===== config.mk =====
export PLATFORM = ihp-sg13g2
export DESIGN_NAME = shift_register
export DESIGN_NICKNAME = d
export VERILOG_FILES = /design/src/rtl/shift_register_pkg.sv /design/src/rtl/shift_register.sv
export SDC_FILE = /design/constraint.sdc
export NUM_CORES = 1
export LEC_CHECK = 0
export ABC_AREA = 1
export BUFFER_PORTS_ARGS = -buffer_cell sg13g2_buf_4
export CAP_MARGIN = 0
export CORE_AREA = 24 24 87 90
export DETAILED_ROUTE_END_ITERATION = 16
export DIE_AREA = 0 0 111 114
export MAX_ROUTING_LAYER = Metal4
export PLACE_DENSITY = 0.3
export SYNTH_ARGS = -nofsm -noshare
export SYNTH_HDL_FRONTEND = slang
export SYNTH_SLANG_ARGS = --single-unit

===== constraint.sdc =====
create_clock -name CLK -period 0.9 [get_ports CLK]
set_clock_uncertainty 0.2 [all_clocks]
set_input_delay 0.045 -clock CLK [delete_from_list [all_inputs] [get_ports CLK]]
set_output_delay 0.045 -clock CLK [all_outputs]
set_load 0.05 [all_outputs]

===== src/rtl/shift_register_pkg.sv =====
// Shared definitions for the left-shift register: default width, operation
// codes and the load/shift priority decoder.
package shift_register_pkg;

  localparam int unsigned DEFAULT_SR_WIDTH = 4;

  typedef enum logic [1:0] {
    SR_HOLD  = 2'd0,
    SR_SHIFT = 2'd1,
    SR_LOAD  = 2'd2
  } sr_op_e;

  // Load outranks shift; neither enable asserted means hold.
  function automatic sr_op_e sr_decode(input logic load, input logic shift_en);
    sr_op_e op;
    op = SR_HOLD;
    if (load) begin
      op = SR_LOAD;
    end else if (shift_en) begin
      op = SR_SHIFT;
    end
    return op;
  endfunction

endpackage : shift_register_pkg


===== src/rtl/shift_register.sv =====
// Parameterised left-shift register with synchronous parallel load, serial
// shift-in at the LSB and serial shift-out from the MSB.
module shift_register
  import shift_register_pkg::*;
#(
  parameter int unsigned WIDTH = DEFAULT_SR_WIDTH
) (
  input  logic             CLK,
  input  logic             Reset_N,
  input  logic [WIDTH-1:0] Parallel_In,
  input  logic             Load,
  input  logic             Shift_Enable,
  input  logic             Shift_In,
  output logic [WIDTH-1:0] Reg_Content,
  output logic             Shift_Out
);

  logic [WIDTH-1:0] content_q;
  logic [WIDTH-1:0] content_d;
  sr_op_e           op_c;

  // Next-state mux driven by the priority decoder.
  always_comb begin
    content_d = content_q;
    op_c      = sr_decode(Load, Shift_Enable);
    unique case (op_c)
      SR_LOAD:  content_d = Parallel_In;
      SR_SHIFT: content_d = {content_q[WIDTH-2:0], Shift_In};
      default:  content_d = content_q;
    endcase
  end

  // Synchronous active-low reset overrides load and shift.
  always_ff @(posedge CLK) begin
    if (!Reset_N) begin
      content_q <= '0;
    end else begin
      content_q <= content_d;
    end
  end

  assign Reg_Content = content_q;
  // Bit that the next shift will discard; no extra flop.
  assign Shift_Out   = content_q[WIDTH-1];

endmodule : shift_register


==> summary.md, run 1 <==
| Metric | Value |
|---|---|
| Status | `finished, violations left` |
| Violated checks | `negative hold slack` |
| DRT iter0 DRCs | `20` |
| Fraction of layout cells with a size suffix above 1 | `30.9%` |
| Syn-to-layout area delta | `73.8%` |
| Least-Margin Pin Slew | `89.1 ps` |
| Antenna violations before repair | `0` |
| Clock sinks | `4` |
| Post-synthesis cell type count | `8` |
| CP max stage delay | `350 ps` |
| Post-CTS setup buffer count | `0` |
| Final WL | `1110 µm` |
| Worst setup margin | `38.9 ps` |
| Endpoints failing hold | `2` |
| Port Buffers | `13` |
| Crit path capture type | `flop` |
| Nets@finish | `66` |
| Post-layout min period | `861 ps` |
| H-tree lvl count | `1` |
| Global-route wire length before repair | `1710 µm` |
| Worst vdd ir | `3.96 mV` |
| RSZ-0062 raised after global routing | `no` |
| Fin Setup TNS | `0 ps` |
| Final Max Tran Viols | `0` |
| HP Class | `input pin to flop` |
| Final period util | `95.7%` |
| Drt wl/cell | `20.2 µm` |
| Worst hold start | `Parallel_In[1]` |
| Post-Synthesis Cells | `32` |
| Critical Path Source | `Shift_In` |
| Initial Util | `11.1%` |
| WP data arrival | `680 ps` |
| Syn Area/Cell | `13.2 µm²` |
| Clock root buffer | `buf_2` |
| Min Hold Slack | `-4.91 ps` |
| Pins over their fanout limit | `0` |
| Inserted Diodes | `0` |
| CTS Buf Count | `3` |
| Ports | `14` |
| Die Ht | `114 µm` |
| DIE WIDTH | `111 µm` |
| Tot GR Track Use | `1.86%` |
| Crit path cell chain | `dlygate4sd3_1 -> buf_4 -> nand3_1 -> nand2_1 -> nor2b_1 -> nor2b_1` |
| Vias per cell | `4.58` |
| Most frequent CP cell | `nor2b_1` |
| Fmax | `1.16 GHz` |
| Overflow after GRT | `0` |
| Buf/Inv on CP | `2` |
| Crit-path slowest cell | `dlygate4sd3_1` |
| Max reg flops | `4` |
| Largest net degree at the start of global routing | `7` |
| Yosys warns | `1` |
| Critical path startpoint category | `input pin` |
| Tap cell count | `0` |
| Sequential share of the synthesized area | `46.4%` |
| Slew headroom | `96.4%` |
| Worst-skew pair later-pin latency | `130 ps` |
| Placer Congestion | `0.620` |
| Via count | `252` |
| DRC viols | `0` |
| LEAKAGE | `0.194 µW` |
| Final setup vio count | `0` |
| Post-route ant nets | `0` |
| Clock slew at reported path FFs | `30 ps` |
| CP Data Required Time | `710 ps` |
| CP Class | `input pin to flop` |
| Most common cell after layout, fill and taps aside | `buf_4` |
| Max Root-Sink Buffers | `2` |
| Synth Register Bits | `4` |
| Vias in the first global route | `276` |
| TritonCTS clock tree | `built` |
| Most frequent cells in the layout | `13 x buf_4, 12 x nand2_1, 8 x nor2b_1` |
| Max Cap Viol | `0` |
| 1st-pass router iterations | `4` |
| Reg2reg start | `Reg_Content[2]` |
| Core Rows | `16` |
| PwrDens | `624 nW/µm²` |
| CP delay by family, top | `buffers and inverters` |
| Pre-CTS setup slack | `173 ps` |
| Core Area | `3800 µm²` |
| PostCTS Resize Cnt | `0` |
| Mapped Area | `423 µm²` |
| Die ar. | `12700 µm²` |
| Worst-path fanout max | `1` |
| Post-CTS Hold Buffers | `5` |
-- cells in the mapped netlist (all sizes together) --
library cell,count,area (µm²)
inv,1,5.44
tiehi,1,7.26
buf,1,7.26
nand2,12,87.1
nand3,4,36.3
dfrbpq,4,196
nor2b,8,72.6
nor2,1,10.9
-- per-stage QoR --
stage	area [µm²]	util (%)	total power [µW]	cells
global route	735	19.3	483	55
global placement	626	16.5	344	47
floorplan	445	-	300	35
finish	735	19.3	458	55
CTS	735	19.3	463	55
detailed placement	626	16.5	343	47
-- cell type report --
type	instances	area, µm²
inverters	1	5.44
flip-flops and latches	4	196
multi-input cells	25	207
clock buffers	3	27.2
repair buffers	18	270
fillers	289	3070
tie cells	4	29.0
-- worst min-delay path, delay by kind of cell --
family | cells | cell delay (ps)
AND/OR/NAND/NOR | 4 | 180
buffers and inverters | 1 | 60
-- cells by family (layout without fill, tap and decap cells) --
kind of cell  after synthesis  in the layout  synth area share (%)
flops                       4              4                  46.4
other cells                 1              4                  1.72
simple gates               25             25                  48.9
buf+inv                     2             22                  3.00
-- power breakdown --
group          internal (µW)  switching (µW)
registers                252            4.79
clock network           64.8            40.5
logic                   50.8            44.7
-- path summary, 6_finish.rpt --
kind / end / slack, ps / cells past startpoint
worst max-delay path: Reg_Content[0] / 40 / 6
worst min-delay path: Reg_Content[1] / -5 / 5
worst max register to register: Reg_Content[3] / 170 / 4
worst min register to register: Reg_Content[1] / 190 / 3
-- metal layers --
metal	wire length, µm	vias up	GRT usage (%)
Metal4	3	0	0
Metal2	576	104	3.43
Metal1	-	146	-
Metal5	0	-	-
Metal3	530	2	2.07
No activity file was read; power rests on OpenSTA's default activity.
==> run 2, diff against run 1 <==
--- a/config.mk
+++ b/config.mk
@@ -8,11 +8,13 @@
 export ABC_AREA = 1
 export BUFFER_PORTS_ARGS = -buffer_cell sg13g2_buf_4
 export CAP_MARGIN = 0
+export CELL_PAD_IN_SITES_DETAIL_PLACEMENT = 1
+export CELL_PAD_IN_SITES_GLOBAL_PLACEMENT = 2
 export CORE_AREA = 24 24 87 90
 export DETAILED_ROUTE_END_ITERATION = 16
 export DIE_AREA = 0 0 111 114
 export MAX_ROUTING_LAYER = Metal4
-export PLACE_DENSITY = 0.3
+export PLACE_DENSITY = 0.39
 export SYNTH_ARGS = -nofsm -noshare
 export SYNTH_HDL_FRONTEND = slang
 export SYNTH_SLANG_ARGS = --single-unit
==> summary.md, run 2 (synthesis gave the netlist of run 1 again) <==
| Metric | Value |
|---|---|
| Status | `finished, violations left` |
| Violated checks | `negative hold slack` |
| Overflow after GRT | `0` |
| Final Non-Filler Cells | `55` |
| Vias in the first global route | `287` |
| Final WL | `1160 µm` |
| Crit-path slowest cell | `dlygate4sd3_1` |
| Crit path capture type | `flop` |
| Max Cap Viol | `0` |
| Syn-to-layout area delta | `74.2%` |
| Final Power | `459 µW` |
| Crit path cell chain | `dlygate4sd3_1 -> buf_4 -> nand2_1 -> nand2_1 -> nor2b_1 -> nor2b_1` |
| Least-Margin Pin Slew | `84.2 ps` |
| Worst vdd ir | `1.24 mV` |
| Max reg flops | `4` |
| Fmax | `1.18 GHz` |
| Antenna violations before repair | `0` |
| HP Class | `input pin to flop` |
| Die ar. | `12700 µm²` |
| Worst path depth | `6` |
| # fillers | `296` |
| Final Max Tran Viols | `0` |
| Post-route ant nets | `0` |
| Ports | `14` |
| Die Ht | `114 µm` |
| Worst-skew pair later-pin latency | `130 ps` |
| RSZ-0062 raised after global routing | `no` |
| LEAKAGE | `0.193 µW` |
| Final setup vio count | `0` |
| 1st-pass router iterations | `3` |
| PwrDens | `624 nW/µm²` |
| CP Class | `input pin to flop` |
| Most frequent cells in the layout | `12 x nand2_1, 12 x buf_4, 8 x nor2b_1` |
| DP Wirelength | `1050 µm` |
| DRC viols | `0` |
| Post-layout min period | `847 ps` |
| CP Data Required Time | `720 ps` |
| Core Rows | `16` |
| Tap cell count | `0` |
| Slew headroom | `96.6%` |
| TritonCTS clock tree | `built` |
| Final period util | `94.1%` |
| Nets@finish | `66` |
| DIE WIDTH | `111 µm` |
| DRT iter0 DRCs | `12` |
| Dpl cells | `47` |
| Clock slew at reported path FFs | `30 ps` |
| Post-CTS setup buffer count | `0` |
| Drt wl/cell | `21.1 µm` |
| CP delay by family, top | `buffers and inverters` |
| Multi-input gate area | `207 µm²` |
| Pins over their fanout limit | `0` |
| Via count | `242` |
| Clock root buffer | `buf_2` |
| Global-route wire length before repair | `1760 µm` |
| Max Root-Sink Buffers | `2` |
| Tot GR Track Use | `1.98%` |
| Critical path startpoint category | `input pin` |
| Min Hold Slack | `-7.58 ps` |
| Core Area | `3800 µm²` |
| Port Buffers | `13` |
| PostCTS Resize Cnt | `0` |
| Vias per cell | `4.40` |
| H-tree lvl count | `1` |
| Fraction of layout cells with a size suffix above 1 | `29.1%` |
| Worst-path fanout max | `1` |
| Initial Util | `11.1%` |
| CP max stage delay | `360 ps` |
| Fin Setup TNS | `0 ps` |
| CTS Buf Count | `3` |
| Worst r2r path cells | `4` |
| Inserted Diodes | `0` |
| Largest net degree at the start of global routing | `7` |
| WP data arrival | `670 ps` |
| Hold path depth | `5` |
| Placer Congestion | `0.659` |
| Endpoints failing hold | `2` |
| Clock sinks | `4` |
| Register area | `196 µm²` |
| Buf/Inv on CP | `2` |
==> run 2: path summary, 6_finish.rpt <==
kind              slack (ps)           start              to
setup reg to reg         160  Reg_Content[1]  Reg_Content[2]
hold reg to reg          190  Reg_Content[3]  Reg_Content[3]
setup / recovery          50  Parallel_In[3]  Reg_Content[3]
hold / removal            -8            Load  Reg_Content[0]
==> run 2: repair_timing <==
item	CTS	global route
endpoints found under the hold margin	4	0
hold buffers	6	0
endpoints found under the setup margin	0	1
==> run 2: per-layer routing <==
layer	up-vias	wire (µm)	track usage [%]
Metal2	97	594	3.74
Metal3	0	567	2.13
Metal1	145	-	-
Metal4	0	0	0
Metal5	-	0	-
==> run 2: metrics by stage <==
step / worst slack, ps / util [%] / area [µm²]
after floorplan: 41.5 / - / 445
final: 52.9 / 19.4 / 737
after detailed placement: 150 / 16.5 / 626
after global placement: 156 / 16.5 / 626
after global routing: 0.959 / 19.4 / 737
after CTS: 27.0 / 19.8 / 751
==> run 2: layout make-up <==
| type | instances | area share [%] |
|---|---|---|
| Sequential cell | 4 | 26.6 |
| Multi-Input combinational cell | 25 | 28.1 |
| Inverter | 1 | 0.739 |
| Tie cell | 4 | 3.94 |
| Timing Repair Buffer | 18 | 36.9 |
| Clock buffer | 3 | 3.69 |
==> run 2: power by group <==
part / total (µW) / switching [µW] / internal [µW]
Sequential: 257 / 4.49 / 252
Clock: 107 / 41.7 / 64.9
Combinational: 95.8 / 44.6 / 51.1
==> run 2: worst reg2reg max path, stage delays in order, from the launching register on <==
cell	delay, ps
dfrbpq_1	200
nand3_1	90
nand2_1	50
nor2b_1	40
nor2b_1	50
==> run 3, diff against run 2 <==
==> constraint.sdc (replaced) <==
create_clock -name CLK -period 0.8 [get_ports CLK]
set_clock_uncertainty 0.2 [all_clocks]
set_input_delay 0.04 -clock CLK [delete_from_list [all_inputs] [get_ports CLK]]
set_output_delay 0.04 -clock CLK [all_outputs]
set_load 0.05 [all_outputs]
==> summary.md, run 3 (synthesis gave the netlist of run 1 again) <==
| Metric | Value |
|---|---|
| R2r setup slk | `80 ps` |
| Metal3 Track Usage GR | `2.36%` |
| WP data arrival | `570 ps` |
| Register area | `203 µm²` |
| Inserted Diodes | `0` |
| Fin Setup TNS | `0 ps` |
| PwrDens | `760 nW/µm²` |
| Slew headroom | `96.8%` |
| Post-CTS Hold Buffers | `1` |
| Critical path startpoint category | `input pin` |
| Ports | `14` |
| Die ar. | `12700 µm²` |
| Least-Margin Pin Slew | `81.2 ps` |
| Final Power | `514 µW` |
| Antenna violations before repair | `0` |
| Post-layout min period | `758 ps` |
| Final Max Tran Viols | `0` |
| Fraction of layout cells with a size suffix above 1 | `41.2%` |
| LEAKAGE | `0.192 µW` |
| Vias per cell | `4.76` |
| Most common cell after layout, fill and taps aside | `buf_4` |
| Clock sinks | `4` |
| Max Cap Viol | `0` |
| GR Util Metal2 | `3.86%` |
| Multi-input gate area | `207 µm²` |
| Global-route wire length before repair | `1790 µm` |
| # fillers | `307` |
| Status | `finished, violations left` |
| Largest net degree at the start of global routing | `7` |
| Nets@finish | `62` |
| Tap cell count | `0` |
| Routed length on Metal4 | `0 µm` |
| Die Ht | `114 µm` |
| Final period util | `94.7%` |
| Min Hold Slack | `-33.8 ps` |
| Worst Hold Path EP | `Reg_Content[2]` |
| Placer Congestion | `0.632` |
| Clock root buffer | `buf_2` |
| Port Buffers | `13` |
| Clock slew at reported path FFs | `30 ps` |
| Via count | `243` |
| DRC viols | `0` |
| RR Endpoint | `Reg_Content[2]` |
| Core Area | `3800 µm²` |
| Worst-path fanout max | `4` |
| Fmax | `1.32 GHz` |
| Drt wl/cell | `23.1 µm` |
| Vias in the first global route | `299` |
| Crit path capture type | `flop` |
| Initial Util | `11.1%` |
| CTS Buf Count | `3` |
| WL Metal2 | `577 µm` |
| Final WL | `1180 µm` |
| Worst hold start | `Parallel_In[2]` |
| RSZ-0062 raised after global routing | `no` |
| Post-route ant nets | `0` |
| Most frequent cells in the layout | `13 x buf_4, 12 x nand2_1, 8 x nor2b_1` |
| Max Root-Sink Buffers | `2` |
| Overflow after GRT | `0` |
| Worst vdd ir | `2.65 mV` |
| TritonCTS clock tree | `built` |
| Hold path depth | `5` |
| Final setup vio count | `0` |
| DRT iter0 DRCs | `20` |
| DIE WIDTH | `111 µm` |
| Post-CTS setup buffer count | `0` |
| Max reg flops | `4` |
| Most used routing layer in global routing | `Metal2` |
| Worst-skew pair later-pin latency | `140 ps` |
| 1st-pass router iterations | `2` |
| Pins over their fanout limit | `0` |
| Syn-to-layout area delta | `60.1%` |
| Metal3 WL | `603 µm` |
| H-tree lvl count | `1` |
| HP Class | `input pin to flop` |
| Metal4 GRT Util | `0%` |
| Endpoints failing hold | `4` |
| PostCTS Resize Cnt | `0` |
| Worst r2r path cells | `4` |
| CP Class | `input pin to flop` |
| Reg2reg start | `Reg_Content[1]` |
| Tot GR Track Use | `2.10%` |
| Core Rows | `16` |
| CP Data Required Time | `620 ps` |
| Violated checks | `negative hold slack` |
-- run 3: cell count changes in the layout (fill, tap and decap cells not counted), sizes merged --
cell	change
buf	+1
dlygate4sd3	-5
-- run 3: worst max-delay path by stage --
| stage | start | endpoint | cells past startpoint |
|---|---|---|---|
| floorplan | Reg_Content[0] | Reg_Content[1] | 4 |
| global placement | Load | Reg_Content[1] | 5 |
| detailed placement | Reg_Content[2] | Reg_Content[3] | 4 |
| CTS | Reset_N | Reg_Content[3] | 3 |
| global route | Reg_Content[0] | Reg_Content[1] | 4 |
| finish | Reset_N | Reg_Content[3] | 3 |
-- run 3: worst max-delay path, cell delays in order --
cell	delay, ps
dlygate4sd3_1	350
buf_4	100
nor2b_1	90
-- run 3: cell type report --
type                       instances  area share, %
sequential                         4           30.0
clock buffer                       3           4.02
timing repair buffer              14           30.3
multi-input combinational         25           30.6
tie                                4           4.29
inverter                           1          0.804
-- run 3: report_power, final --
group          internal [µW]  switching, µW
Combinational           46.8           47.6
Clock                   73.2           53.0
Sequential               288           5.70
-- run 3: layer usage --
layer | part of all wire [%] | vias to the layer above
Metal1 | - | 137
Metal2 | 49 | 106
Metal3 | 51 | 0
Metal4 | 0 | 0
Metal5 | 0 | -
-- run 3: through the flow --
stage	utilization, %	hold slack [ps]	area (µm²)	cells	setup WS (ps)
after floorplan	-	-70.2	452	35	29.6
after global placement	16.7	14.0	633	47	67.7
after detailed placement	16.7	14.1	633	47	69.5
after CTS	17.8	-38.8	677	51	33.8
after global routing	17.8	-35.4	677	51	2.81
final	17.8	-33.8	677	51	42.1
